$ cat src/rtl/lock_controller_if.sv
// Keypad / blinker signal bundle for lock_controller.
// The slave modport is the controller's view; the master modport is the
// view of the surrounding logic (keypad scanner plus LED blinker).
interface lock_controller_if;
  logic [3:0] button;          // key code from the scanner
  logic       bstate;          // high while a key is held
  logic       done_blinking;   // blinker idle / pattern finished
  logic       start_blinking;  // one-cycle blink request
  logic       blinkType;       // 0 = success pattern, 1 = failure pattern
  logic       unlocked;        // lock is open
  logic       locked_out;      // lockout period running
  logic [2:0] digit_count;     // digits entered so far

  modport slave (
    input  button,
    input  bstate,
    input  done_blinking,
    output start_blinking,
    output blinkType,
    output unlocked,
    output locked_out,
    output digit_count
  );

  modport master (
    output button,
    output bstate,
    output done_blinking,
    input  start_blinking,
    input  blinkType,
    input  unlocked,
    input  locked_out,
    input  digit_count
  );
endinterface

$ cat src/rtl/lock_controller.sv
// lock_controller: central sequencer of the digital lock.
// Detects key releases, assembles digits into a code, compares it against the
// stored combination, drives the LED blinker handshake, counts consecutive
// failures, enforces a lockout period and relocks on inactivity.
//
// Optional feature: define LOCK_PROGRAM_EN to let the user enter a new
// combination while the lock is open. Without it the combination is the
// constant CODE parameter and any key press in UNLOCKED relocks.
module lock_controller #(
  parameter int unsigned CODE_LEN       = 4,
  parameter logic [15:0] CODE           = 16'h1234,
  parameter int unsigned MAX_FAILS      = 3,
  parameter logic [23:0] LOCKOUT_CYCLES = 24'd12_000_000,
  parameter logic [23:0] ENTRY_TIMEOUT  = 24'd12_000_000
) (
  input logic               hwclk,
  input logic               rst,
  lock_controller_if.slave  bus
);

  // Fail counter just wide enough to hold MAX_FAILS.
  localparam int unsigned FAIL_W = (MAX_FAILS < 2) ? 1 : $clog2(MAX_FAILS + 1);

  // Codes are kept right-aligned: the last digit entered sits in [3:0].
  localparam logic [15:0]       CODE_MASK = 16'hFFFF >> (4 * (4 - CODE_LEN));
  localparam logic [15:0]       CODE_INIT = CODE >> (4 * (4 - CODE_LEN));
  localparam logic [2:0]        LEN3      = 3'(CODE_LEN);
  localparam logic [FAIL_W-1:0] FAIL_MAX  = FAIL_W'(MAX_FAILS);
  localparam logic [23:0]       TMO_LOAD  = ENTRY_TIMEOUT - 24'd1;
  localparam logic [23:0]       LCK_LOAD  = LOCKOUT_CYCLES - 24'd1;

  typedef enum logic [2:0] {
    S_IDLE,
    S_ENTRY,
    S_CHECK,
    S_BLINK_OK,
    S_BLINK_FAIL,
    S_UNLOCKED,
    S_LOCKOUT
  } state_e;

  // Blink handshake sub-phase: waiting for the blinker to be free, or
  // waiting for the requested pattern to finish.
  typedef enum logic {
    BP_WAIT,
    BP_ACTIVE
  } blink_phase_e;

  state_e            state_q, state_d;
  blink_phase_e      phase_q, phase_d;
  logic              bstate_q, bstate_d;
  logic              bstate_prev_q, bstate_prev_d;
  logic [15:0]       entry_q, entry_d;
  logic [2:0]        count_q, count_d;
  logic [FAIL_W-1:0] fails_q, fails_d;
  logic [23:0]       tmr_q, tmr_d;
  logic              start_q, start_d;
  logic              blink_type_q, blink_type_d;
  logic              unlocked_q, unlocked_d;
  logic              locked_out_q, locked_out_d;
  logic              seen_low_q, seen_low_d;
  logic              wait_q, wait_d;
  logic              prog_q, prog_d;
  logic [15:0]       code_cur;

`ifdef LOCK_PROGRAM_EN
  logic [15:0]       code_q, code_d;
  assign code_cur = code_q;
`else
  assign code_cur = CODE_INIT;
`endif

  // Key event: registered bstate falls; the key code is taken live that cycle.
  logic        key_event;
  logic        digit_ok;
  logic        valid_event;
  logic [15:0] entry_shift;
  logic [2:0]  count_inc;
  logic        blink_finished;

  assign key_event   = bstate_prev_q & ~bstate_q;
  assign digit_ok    = (bus.button >= 4'd1) && (bus.button <= 4'd9);
  assign valid_event = key_event & digit_ok;
  assign entry_shift = {entry_q[11:0], bus.button};
  assign count_inc   = count_q + 3'd1;

  // Next-state and next-output computation for the whole sequencer.
  always_comb begin
    // NOTE: every *_d gets its hold/default value first so no path through
    // the case below leaves a variable unassigned, which would infer a latch.
    state_d        = state_q;
    phase_d        = phase_q;
    bstate_d       = bus.bstate;
    bstate_prev_d  = bstate_q;
    entry_d        = entry_q;
    count_d        = count_q;
    fails_d        = fails_q;
    tmr_d          = tmr_q;
    start_d        = 1'b0;
    blink_type_d   = blink_type_q;
    seen_low_d     = seen_low_q;
    wait_d         = wait_q;
    prog_d         = prog_q;
    blink_finished = 1'b0;
`ifdef LOCK_PROGRAM_EN
    code_d         = code_q;
`endif

    unique case (state_q)
      S_IDLE: begin
        if (valid_event) begin
          entry_d = {12'h000, bus.button};
          count_d = 3'd1;
          state_d = (LEN3 == 3'd1) ? S_CHECK : S_ENTRY;
        end
      end

      S_ENTRY: begin
        // A key arriving in the expiry cycle wins over the timeout.
        if (valid_event) begin
          entry_d = entry_shift;
          count_d = count_inc;
          if (count_inc == LEN3) state_d = S_CHECK;
        end else if (tmr_q == 24'd0) begin
          entry_d = 16'h0000;
          count_d = 3'd0;
          state_d = S_IDLE;
        end
      end

      S_CHECK: begin
        count_d = 3'd0;
        entry_d = 16'h0000;
        if ((entry_q & CODE_MASK) == code_cur) begin
          fails_d = '0;
          state_d = S_BLINK_OK;
        end else begin
          if (fails_q != FAIL_MAX) fails_d = fails_q + FAIL_W'(1);
          state_d = S_BLINK_FAIL;
        end
      end

      S_BLINK_OK, S_BLINK_FAIL: begin
        if (phase_q == BP_WAIT) begin
          // Only request a pattern once the blinker reports itself free.
          if (bus.done_blinking) begin
            start_d      = 1'b1;
            blink_type_d = (state_q == S_BLINK_FAIL);
            phase_d      = BP_ACTIVE;
            seen_low_d   = 1'b0;
            wait_d       = 1'b0;
          end
        end else begin
          // Finish on done rising after a low, or after two cycles if the
          // blinker never drops done at all.
          wait_d = 1'b1;
          if (!bus.done_blinking) seen_low_d = 1'b1;
          else if (seen_low_q || wait_q) blink_finished = 1'b1;
        end

        if (blink_finished) begin
          phase_d = BP_WAIT;
          prog_d  = 1'b0;
          if (state_q == S_BLINK_OK) state_d = prog_q ? S_IDLE : S_UNLOCKED;
          else state_d = (fails_q == FAIL_MAX) ? S_LOCKOUT : S_IDLE;
        end
      end

      S_UNLOCKED: begin
`ifdef LOCK_PROGRAM_EN
        // Keys while open enter a new combination.
        if (valid_event) begin
          entry_d = entry_shift;
          count_d = count_inc;
          if (count_inc == LEN3) begin
            code_d  = entry_shift & CODE_MASK;
            entry_d = 16'h0000;
            count_d = 3'd0;
            prog_d  = 1'b1;
            state_d = S_BLINK_OK;
          end
        end else if (tmr_q == 24'd0) begin
          entry_d = 16'h0000;
          count_d = 3'd0;
          state_d = S_IDLE;
        end
`else
        // Any key relocks; the digit itself is discarded.
        if (valid_event || (tmr_q == 24'd0)) state_d = S_IDLE;
`endif
      end

      S_LOCKOUT: begin
        if (tmr_q == 24'd0) begin
          fails_d = '0;
          state_d = S_IDLE;
        end
      end

      default: begin
        state_d = S_IDLE;
        phase_d = BP_WAIT;
      end
    endcase

    // Shared down-counter: reload on state entry and on accepted keys.
    if (state_d != state_q) begin
      tmr_d = (state_d == S_LOCKOUT) ? LCK_LOAD : TMO_LOAD;
    end else if (valid_event &&
                 (state_q == S_IDLE || state_q == S_ENTRY || state_q == S_UNLOCKED)) begin
      tmr_d = TMO_LOAD;
    end else if (tmr_q != 24'd0) begin
      tmr_d = tmr_q - 24'd1;
    end

    // Status outputs follow the next state so they are registered with it.
    unlocked_d   = (state_d == S_UNLOCKED);
    locked_out_d = (state_d == S_LOCKOUT);
  end

  // State and output registers with synchronous reset.
  always_ff @(posedge hwclk) begin
    // NOTE: non-blocking assignments make every flop sample the values from
    // before this edge, so register order in this block does not matter.
    if (rst) begin
      state_q       <= S_IDLE;
      phase_q       <= BP_WAIT;
      bstate_q      <= 1'b0;
      bstate_prev_q <= 1'b0;
      entry_q       <= 16'h0000;
      count_q       <= 3'd0;
      fails_q       <= '0;
      tmr_q         <= 24'd0;
      start_q       <= 1'b0;
      blink_type_q  <= 1'b0;
      unlocked_q    <= 1'b0;
      locked_out_q  <= 1'b0;
      seen_low_q    <= 1'b0;
      wait_q        <= 1'b0;
      prog_q        <= 1'b0;
`ifdef LOCK_PROGRAM_EN
      code_q        <= CODE_INIT;
`endif
    end else begin
      state_q       <= state_d;
      phase_q       <= phase_d;
      bstate_q      <= bstate_d;
      bstate_prev_q <= bstate_prev_d;
      entry_q       <= entry_d;
      count_q       <= count_d;
      fails_q       <= fails_d;
      tmr_q         <= tmr_d;
      start_q       <= start_d;
      blink_type_q  <= blink_type_d;
      unlocked_q    <= unlocked_d;
      locked_out_q  <= locked_out_d;
      seen_low_q    <= seen_low_d;
      wait_q        <= wait_d;
      prog_q        <= prog_d;
`ifdef LOCK_PROGRAM_EN
      code_q        <= code_d;
`endif
    end
  end

  assign bus.start_blinking = start_q;
  assign bus.blinkType      = blink_type_q;
  assign bus.unlocked       = unlocked_q;
  assign bus.locked_out     = locked_out_q;
  assign bus.digit_count    = count_q;

endmodule
$ cat src/flat_wrapper.sv
// flat-port wrapper written by rule: the top's interface ports become plain ports
module lock_controller_flat 
#(
  parameter int unsigned CODE_LEN       = 4,
  parameter logic [15:0] CODE           = 16'h1234,
  parameter int unsigned MAX_FAILS      = 3,
  parameter logic [23:0] LOCKOUT_CYCLES = 24'd12_000_000,
  parameter logic [23:0] ENTRY_TIMEOUT  = 24'd12_000_000
)
  (hwclk, rst, bus_button, bus_bstate, bus_done_blinking, bus_start_blinking, bus_blinkType, bus_unlocked, bus_locked_out, bus_digit_count);
  lock_controller_if bus_i ();
  input logic hwclk;
  input logic rst;
  input wire logic [$bits(bus_i.button)-1:0] bus_button;
  input wire logic [$bits(bus_i.bstate)-1:0] bus_bstate;
  input wire logic [$bits(bus_i.done_blinking)-1:0] bus_done_blinking;
  output wire logic [$bits(bus_i.start_blinking)-1:0] bus_start_blinking;
  output wire logic [$bits(bus_i.blinkType)-1:0] bus_blinkType;
  output wire logic [$bits(bus_i.unlocked)-1:0] bus_unlocked;
  output wire logic [$bits(bus_i.locked_out)-1:0] bus_locked_out;
  output wire logic [$bits(bus_i.digit_count)-1:0] bus_digit_count;
  assign bus_i.button = bus_button;
  assign bus_i.bstate = bus_bstate;
  assign bus_i.done_blinking = bus_done_blinking;
  assign bus_start_blinking = bus_i.start_blinking;
  assign bus_blinkType = bus_i.blinkType;
  assign bus_unlocked = bus_i.unlocked;
  assign bus_locked_out = bus_i.locked_out;
  assign bus_digit_count = bus_i.digit_count;
  lock_controller #(.CODE_LEN(CODE_LEN), .CODE(CODE), .MAX_FAILS(MAX_FAILS), .LOCKOUT_CYCLES(LOCKOUT_CYCLES), .ENTRY_TIMEOUT(ENTRY_TIMEOUT)) u_core (.hwclk(hwclk), .rst(rst), .bus(bus_i));
endmodule
$ cat config.mk
export PLATFORM = ihp-sg13g2
export DESIGN_NAME = lock_controller_flat
export DESIGN_NICKNAME = d
export VERILOG_FILES = /design/src/rtl/lock_controller_if.sv /design/src/rtl/lock_controller.sv /design/src/flat_wrapper.sv
export SDC_FILE = /design/constraint.sdc
export NUM_CORES = 1
export LEC_CHECK = 0
export BUFFER_PORTS_ARGS = -buffer_cell sg13g2_buf_2
export CAP_MARGIN = 20
export CELL_PAD_IN_SITES_DETAIL_PLACEMENT = 0
export CELL_PAD_IN_SITES_GLOBAL_PLACEMENT = 1
export CORE_UTILIZATION = 46
export CTS_CLUSTER_DIAMETER = 50
export DETAILED_ROUTE_END_ITERATION = 8
export MAX_ROUTING_LAYER = Metal4
export PLACE_DENSITY = 0.87
export SLEW_MARGIN = 20
export SYNTH_ARGS = -nofsm -noshare
export SYNTH_HDL_FRONTEND = slang
export SYNTH_SLANG_ARGS = --single-unit
export TNS_END_PERCENT = 5
$ cat constraint.sdc
create_clock -name hwclk -period 2 [get_ports hwclk]
set_input_delay 0.2 -clock hwclk [delete_from_list [all_inputs] [get_ports hwclk]]
set_output_delay 0.2 -clock hwclk [all_outputs]
set_load 0.005 [all_outputs]
==> results.cfg, run 1 <==
[outcome]
status = complete, but fails checks
violations = max-fanout violations

[floorplanning]
top_level_ports = 15
initial_core_util_pct = 47.0
die_area_um2 = 20400
tap_cells = 0
die_h_um = 143
dieWidth_um = 143
row_count = 28
coreArea_um2 = 11400

[timing]
tns_ps = 0
setup_viol = 0
drv_fanout = 1
worst_slew_pin_slew_ps = 373
fmax_mhz = 592
drv_slew = 0
clock_skew_ps = 4.02
finalCriticalPeriod_ps = 1690
slew_headroom_pct = 85.1
rsz0062_at_grt = no
hold_violations = 0
whs_ps = 56.0
post-route-period-util_pct = 84.4

[layout]
postLayoutCoreUtil_pct = 55.3
syn_to_final_growth_pct = 17.6
most-common-layout-cells = dfrbpq_1 (57), tiehi (57), nor2_1 (36)
multi_input_area_um2 = 2350
antenna_cells = 0
register_area_um2 = 2790
nFillCells = 635
layout.nets = 419
drive_gt1_share_pct = 8.89

[placement]
port_buffers = 14
hpwl_mm = 6.54
routabilityCongestion = 0.579

[clocking]
cts_setup_buffers = 0
cts.htree.levels = 4
cts.path.max_buffers = 2
path_clk_slew_ps = 30
cts_made_buffers = 17
cts.repair.resized = 0
cts_hold_buf = 0
cts.sinks = 57
cts_tree = built
clock_latency_ps = 330
clockRootBuffer = buf_4

[detailed_routing]
top_layer = Metal4
finalWirelength_mm = 8.63
wl_metal4_um = 185
vias_per_cell = 5.90
drtIter0Drc = 140
dr.pass1.iters = 4
drc = 0
wl_per_cell_um = 20.7
wirelength_metal2_mm = 4.62
drtAntennaViolNets = 0
vias = 2453
wl_metal3_mm = 3.83

[worst_setup_path]
cp_max_fo = 8
reg2regPathDepth = 7
max_stage_delay_ps = 330
end_kind = flop
critical-path-slowest-cell = nand4_1
crit_required_ps = 2200
crit_type = flop to flop
crit_path_frequent_cell = nand4_1
crit_family = simple AND/OR/NAND/NOR gates
worstPathCellList = nor4_2 > nand4_1 > nor2_2 > nand4_1 > and2_1 > buf_1 > a21oi_1
cp_num_buf_inv = 1
r2r_end = u_core.tmr_q[3]
startpoint_type = flop
r2r_setup_slack_ps = 310
crit_arrival_ps = 1890
r2r_start = u_core.tmr_q[19]

[pwr]
power.leakage_nw = 347
p_per_area_nw_per_um2 = 561
peakVddDrop_uv = 5030
power_mw = 3.53

[logic_synthesis]
synth_seq_cells = 57
yosysWarnings = 1
synth.cell_area_um2 = 5350
synth_flop_cell = dfrbpq_1
synth.distinct_cells = 32
avgSynthCellArea_um2 = 16.6
synthCells = 322
yosysSeqAreaShare_pct = 52.2

[job]
drv_cap = 0

[global_route]
grt_pass1_vias = 2589
grt_pass1_wl_mm = 14.7
grt_max_degree = 17
grt_antenna_before_repair = 0
grt_overflow = 0
grtUsageTotal_pct = 8.95

[hold_path]
hp-class = input pin to flop
hold_depth = 2
min_from = rst
holdPathEnd = u_core.seen_low_q
==> layout make-up <==
type | instances | share of cell area [%]
Timing Repair Buffer | 31 | 4.12
Clock buffer | 17 | 6.23
Sequential cell | 57 | 44.4
Tie cell | 57 | 6.58
Clock inverter | 7 | 0.606
Inverter | 9 | 0.779
Multi-Input combinational cell | 238 | 37.3
==> routing by layer <==
layer,vias to the layer above,track usage [%]
Metal1,1318,-
Metal2,1089,15.8
Metal3,46,10.5
Metal4,0,0
Metal5,-,-
==> stage by stage <==
| step | instances | setup WS, ps | instance area [um^2] |
|---|---|---|---|
| final | 416 | 311 | 6290 |
| after detailed placement | 391 | 309 | 5840 |
| after floorplan | 378 | 544 | 5750 |
| after global routing | 416 | 120 | 6290 |
| after CTS | 415 | 290 | 6270 |
| after global placement | 391 | 398 | 5840 |
==> cell families (layout without fill, tap and decap cells) <==
logic type	count (synthesis)	in the layout	synth area share, %
xor gates and xnor gates	9	9	2.44
other	1	57	0.136
AOI/OAI and AO/OA	85	85	15.9
muxes	1	1	0.339
and+or+nand+nor	143	143	25.1
DFF	57	57	52.2
buffers and inverters	26	64	3.77
==> worst max-delay path by stage <==
stage                      from  slack (ps)  cells past startpoint                end
3_3_place_gp   u_core.tmr_q[19]         400                      7    u_core.tmr_q[9]
2_1_floorplan   u_core.tmr_q[6]         540                      7  u_core.fails_q[0]
5_1_grt        u_core.tmr_q[20]         120                      7    u_core.tmr_q[3]
6_report       u_core.tmr_q[19]         310                      7    u_core.tmr_q[3]
4_1_cts        u_core.tmr_q[20]         290                      7    u_core.tmr_q[3]
3_5_place_dp   u_core.tmr_q[20]         310                      7   u_core.tmr_q[12]
==> flip-flops by register name (all words and copies together) (netlist names), 2 cells and up <==
signal / flops
u_core.bus.digit_count: 3
u_core.fails_q: 2
u_core.entry_q: 16
u_core.tmr_q: 24
u_core.state_q: 3
==> Yosys cell counts (all sizes together) (7+ instances only) <==
library cell   n  area share (%)
o21ai         22             3.7
inv            9            0.92
nand3          8             1.4
dfrbpq        57              52
a22oi         23             4.7
nor2          37             5.1
nand2b         8             1.4
nor4           9             2.2
or2            7             1.2
nand2         13             1.8
nor2b         11             1.9
and2          14             2.4
nor3          14             2.6
a21oi         31             5.3
buf           17             2.9
==> power breakdown <==
| group | internal [mW] | switching (mW) |
|---|---|---|
| logic | 0.300 | 0.390 |
| registers | 1.78 | 0.111 |
| clock network | 0.612 | 0.336 |
| total | 2.69 | 0.837 |
No activity file was read; power rests on OpenSTA's default activity.
==> run 2, diff against run 1 <==
--- a/config.mk
+++ b/config.mk
@@ -9,7 +9,7 @@
 export CAP_MARGIN = 20
 export CELL_PAD_IN_SITES_DETAIL_PLACEMENT = 0
 export CELL_PAD_IN_SITES_GLOBAL_PLACEMENT = 1
-export CORE_UTILIZATION = 46
+export CORE_UTILIZATION = 44
 export CTS_CLUSTER_DIAMETER = 50
 export DETAILED_ROUTE_END_ITERATION = 8
 export MAX_ROUTING_LAYER = Metal4
==> constraint.sdc (replaced) <==
create_clock -name hwclk -period 1.38 [get_ports hwclk]
set_input_delay 0.138 -clock hwclk [delete_from_list [all_inputs] [get_ports hwclk]]
set_output_delay 0.138 -clock hwclk [all_outputs]
set_load 0.005 [all_outputs]
==> run 2 against run 1 <==
The run ends with max-fanout violations, negative setup slack unresolved. Wire length is 12% higher. Total power is 53% higher. First-iteration DRC count up 17%. Sequential power up 42%. Combinational power grew 80%. Clock skew rose by 6.6 ps. Via count is 10% higher. Largest power group unchanged. Register-to-register slack worse by 330 ps. Non-clock buffer count is 43 higher.
==> results.cfg, run 2 (synthesized netlist as in run 1, its figures left out) <==
[detailed_routing]
drc = 0
drtAntennaViolNets = 0
finalWirelength_mm = 9.71
drtIter0Drc = 164
dr.pass1.iters = 4
vias_per_cell = 5.80
wl_per_cell_um = 20.8
vias = 2709

[layout]
most-common-layout-cells = tiehi (57), buf_1 (56), dfrbpq_1 (56)
postLayoutCoreUtil_pct = 57.9
largest_reg_flops = 24
drive_gt1_share_pct = 10.9
final_area_um2 = 6740
multi_input_area_um2 = 2370
antenna_cells = 0
regMostFlops = u_core.tmr_q
syn_to_final_growth_pct = 26.0
nFillCells = 651
register_area_um2 = 2790
layout.nets = 462
layout_commonest_cell = tiehi
largest_registers = u_core.tmr_q: 24 flops, u_core.entry_q: 16 flops

[pwr]
p_per_area_nw_per_um2 = 802
power.leakage_nw = 335
power_mw = 5.40
peakVddDrop_uv = 10100

[timing]
drv_slew = 0
worst_slew_pin_slew_ps = 349
clock_skew_ps = 10.6
drv_fanout = 1
finalCriticalPeriod_ps = 1400
hold_violations = 0
setup_viol = 2
fmax_mhz = 717
slew_headroom_pct = 86.1
rsz0062_at_grt = yes
worst_slack_ps = -15.4
post-route-period-util_pct = 101

[floorplanning]
initial_core_util_pct = 46.0
die_h_um = 145
tap_cells = 0
dieWidth_um = 145
die_area_um2 = 21100
coreArea_um2 = 11600
row_count = 28
top_level_ports = 15

[placement]
port_buffers = 14
hpwl_mm = 7.20
pre_cts_ws_ps = -35.6
routabilityCongestion = 0.582
postPlaceCellArea_um2 = 6130

[outcome]
status = complete, but fails checks
violations = max-fanout violations, negative setup slack

[clocking]
cts.path.max_buffers = 2
cts_tree = built
cts.sinks = 57
cts.htree.levels = 4
path_clk_slew_ps = 30
clock_latency_ps = 340
clockRootBuffer = buf_4
cts_made_buffers = 17

[global_route]
grtUsageTotal_pct = 9.14
grt_antenna_before_repair = 0
grt_pass1_vias = 2677
grt_pass1_wl_mm = 15.7
grt_max_degree = 17
grt_overflow = 0

[worst_setup_path]
end_kind = flop
startpoint_type = flop
max_stage_delay_ps = 250
worstPathCellList = nor4_2 > nand4_1 > or2_1 > a221oi_1 > a21o_1 > and3_1
crit_arrival_ps = 1600
crit_required_ps = 1590
critical-path-slowest-cell = a221oi_1
r2r_setup_slack_ps = -20
cp_max_fo = 3
crit_type = flop to flop

[hold_path]
hp-class = input pin to flop

[job]
drv_cap = 0
-- run 2: cell count changes in the layout (fill, tap and decap cells not counted), moves of 2 or more --
cell	change
buf_1	+40
buf_2	+6
buf_4	+3
dlygate4sd3_1	+2
-- run 2: where the power goes --
group          total (mW)  internal [mW]  switching, mW
Clock                1.47          0.952          0.521
Sequential           2.69           2.58          0.109
Combinational        1.24          0.575          0.669
-- run 2: layer usage --
metal / GRT usage, % / vias up / wire (um)
Metal5: - / - / 0
Metal3: 10.2 / 86 / 4100
Metal4: 0.0654 / 0 / 483
Metal1: - / 1419 / -
Metal2: 16.8 / 1204 / 5120
-- run 2: repair_timing --
action                                  CTS  global route
setup buffers                             2             4
resized for setup                         2             5
hold buffers                              2             1
pin swaps                                 4            10
endpoints found under the setup margin   17            43
hold endpoints to repair                  3             1
-- run 2: worst max-delay path: cells and delay by family (launching register included) --
family,cells,cell delay [ps]
AOI/OAI and AO/OA,2,420
DFF,1,200
and+or+nand+nor,4,650
-- run 2: final timing paths --
check | end | cells after the start | start
setup / recovery | u_core.fails_q[1] | 6 | u_core.tmr_q[20]
hold / removal | u_core.entry_q[1] | 3 | bus_button[1]
setup reg to reg | u_core.fails_q[1] | 6 | u_core.tmr_q[20]
hold reg to reg | u_core.bstate_prev_q | 1 | u_core.bstate_prev_d
-- run 2: layout make-up --
cell class | count | area share, %
repair buffers | 74 | 9.24
multi-input cells | 238 | 35.2
clock inverters | 7 | 0.565
flip-flops and latches | 57 | 41.5
tie cells | 57 | 6.14
inverters | 9 | 0.727
clock buffers | 25 | 6.68
-- run 2: per-stage QoR --
step | TNS (ps) | cells | hold slack, ps
final | -24.9 | 467 | 31.7
after global routing | -2700 | 467 | 7.92
after CTS | -1.59 | 462 | 7.37
after detailed placement | -381 | 426 | 270
after global placement | -11.6 | 426 | 266
after floorplan | -81.0 | 378 | 228
==> run 3, diff against run 2 <==
--- a/config.mk
+++ b/config.mk
@@ -13,7 +13,7 @@
 export CTS_CLUSTER_DIAMETER = 50
 export DETAILED_ROUTE_END_ITERATION = 8
 export MAX_ROUTING_LAYER = Metal4
-export PLACE_DENSITY = 0.87
+export PLACE_DENSITY_LB_ADDON = 0.1
 export SLEW_MARGIN = 20
 export SYNTH_ARGS = -nofsm -noshare
 export SYNTH_HDL_FRONTEND = slang
==> run 3 against run 2 <==
The flow finishes with violations (max-fanout violations). First-iteration DRC count fell by 13%. Total power rose by 0.78%. Fmax increased by 4.1%. Critical endpoint is now u_core.tmr_q[14]. Largest cell class unchanged.
==> results.cfg, run 3 (synthesized netlist as in run 1, its figures left out) <==
[layout]
most-common-layout-cells = tiehi (57), dfrbpq_1 (53), buf_1 (52)
drive_gt1_share_pct = 13.1
syn_to_final_growth_pct = 26.8
nFillCells = 641
largest_registers = u_core.tmr_q: 24 flops, u_core.entry_q: 16 flops
antenna_cells = 0
final_area_um2 = 6780
regMostFlops = u_core.tmr_q
layout_commonest_cell = tiehi
largest_reg_flops = 24
layout.nets = 469

[timing]
rsz0062_at_grt = yes
setup_viol = 0
fmax_mhz = 746
hold_violations = 0
drv_fanout = 1
finalCriticalPeriod_ps = 1340
worst_slew_pin_slew_ps = 314
drv_slew = 0
slew_headroom_pct = 87.5
clock_skew_ps = 9.18
post-route-period-util_pct = 97.1
tns_ps = 0
whs_ps = 19.0
worst_slack_ps = 39.7

[global_route]
grt_pass1_wl_mm = 16.0
grt_antenna_before_repair = 0
grt_max_degree = 17
grt_pass1_vias = 2763
grt_overflow = 0
grtUsageTotal_pct = 9.29

[detailed_routing]
vias = 2578
drc = 0
wl_metal3_mm = 4.31
vias_per_cell = 5.53
wl_metal4_um = 122
finalWirelength_mm = 9.48
drtAntennaViolNets = 0
wirelength_metal2_mm = 5.04
drtIter0Drc = 143
wl_per_cell_um = 20.3
dr.pass1.iters = 4

[job]
drv_cap = 0

[clocking]
clockRootBuffer = buf_4
path_clk_slew_ps = 30
cts.htree.levels = 4
cts.sinks = 57
cts.path.max_buffers = 2
cts_tree = built
clock_latency_ps = 340
cts_made_buffers = 17

[worst_setup_path]
crit_type = flop to flop
crit_arrival_ps = 1540
end_kind = flop
startpoint_type = flop
critical-path-slowest-cell = dfrbpq_1
max_stage_delay_ps = 180
crit_required_ps = 1580
worstPathCellList = nor4_2 > nand4_1 > buf_2 > o21ai_1 > buf_2 > buf_1 > nor4_2 > nand2b_1 > a21oi_1
cp_max_fo = 4

[pwr]
p_per_area_nw_per_um2 = 803
power.leakage_nw = 336
power_mw = 5.45
peakVddDrop_uv = 7110

[hold_path]
hp-class = input pin to flop

[floorplanning]
dieWidth_um = 145
initial_core_util_pct = 46.0
die_area_um2 = 21100
row_count = 28
die_h_um = 145
coreArea_um2 = 11600
top_level_ports = 15
tap_cells = 0

[outcome]
violations = max-fanout violations
status = complete, but fails checks

[placement]
hpwl_mm = 7.13
routabilityCongestion = 0.570
postPlaceCellArea_um2 = 6180
port_buffers = 14
pre_cts_ws_ps = -36.7
==> run 3: changes by cell type in the layout (fill, tap and decap cells not counted), moves of 2 or more <==
cell,change
dfrbpq_1,-3
buf_1,-4
nor4_1,-2
buf_2,+3
nor4_2,+2
dfrbpq_2,+3
==> run 3: final cells by class <==
cell class,count,area (um^2),area share (%)
Timing Repair Buffer,81,688,10.1
Inverter,9,49.0,0.722
Sequential cell,57,2800,41.3
Clock inverter,7,38.1,0.562
Tie cell,57,414,6.10
Multi-Input combinational cell,238,2400,35.4
Clock buffer,17,392,5.78
==> run 3: per-stage QoR <==
stage | instances | utilization, %
floorplan | 378 | -
global placement | 433 | 53.1
detailed placement | 433 | 53.1
CTS | 460 | 57.2
global route | 466 | 58.3
finish | 466 | 58.3
==> run 3: power breakdown <==
group	internal [mW]	switching, mW
registers	2.58	0.0966
clock network	0.888	0.492
logic	0.634	0.755
total	4.10	1.34
==> run 3: routing by layer <==
| metal | up-vias | track usage (%) | part of all wire [%] |
|---|---|---|---|
| Metal5 | - | - | 0 |
| Metal4 | 0 | 0.0654 | 1.3 |
| Metal3 | 32 | 10.7 | 45 |
| Metal2 | 1123 | 16.7 | 53 |
| Metal1 | 1423 | - | - |
==> run 3: timing repair <==
item / CTS / global route
setup buffers: 1 / 5
hold buffers: 2 / 1
gates cloned: 0 / 0
resized for setup: 0 / 17
endpoints found under the setup margin: 4 / 42
pin swaps: 1 / 19
hold endpoints to repair: 2 / 1
==> run 3: worst max-delay path, delay by kind of cell, from the launching register on <==
family / cells / cell delay, ps
buffers and inverters: 3 / 350
flip-flops: 1 / 180
AO/OA/AOI/OAI: 2 / 200
AND/OR/NAND/NOR: 4 / 460
==> run 3: path summary, 6_finish.rpt <==
kind         slack, ps            startpoint                   endpoint  cells past startpoint
max                 40      u_core.tmr_q[21]           u_core.tmr_q[14]                      9
max reg2reg         40      u_core.tmr_q[21]           u_core.tmr_q[14]                      9
min                 20     bus_done_blinking  u_core.bus.start_blinking                      3
min reg2reg        290  u_core.bstate_prev_d       u_core.bstate_prev_q                      1
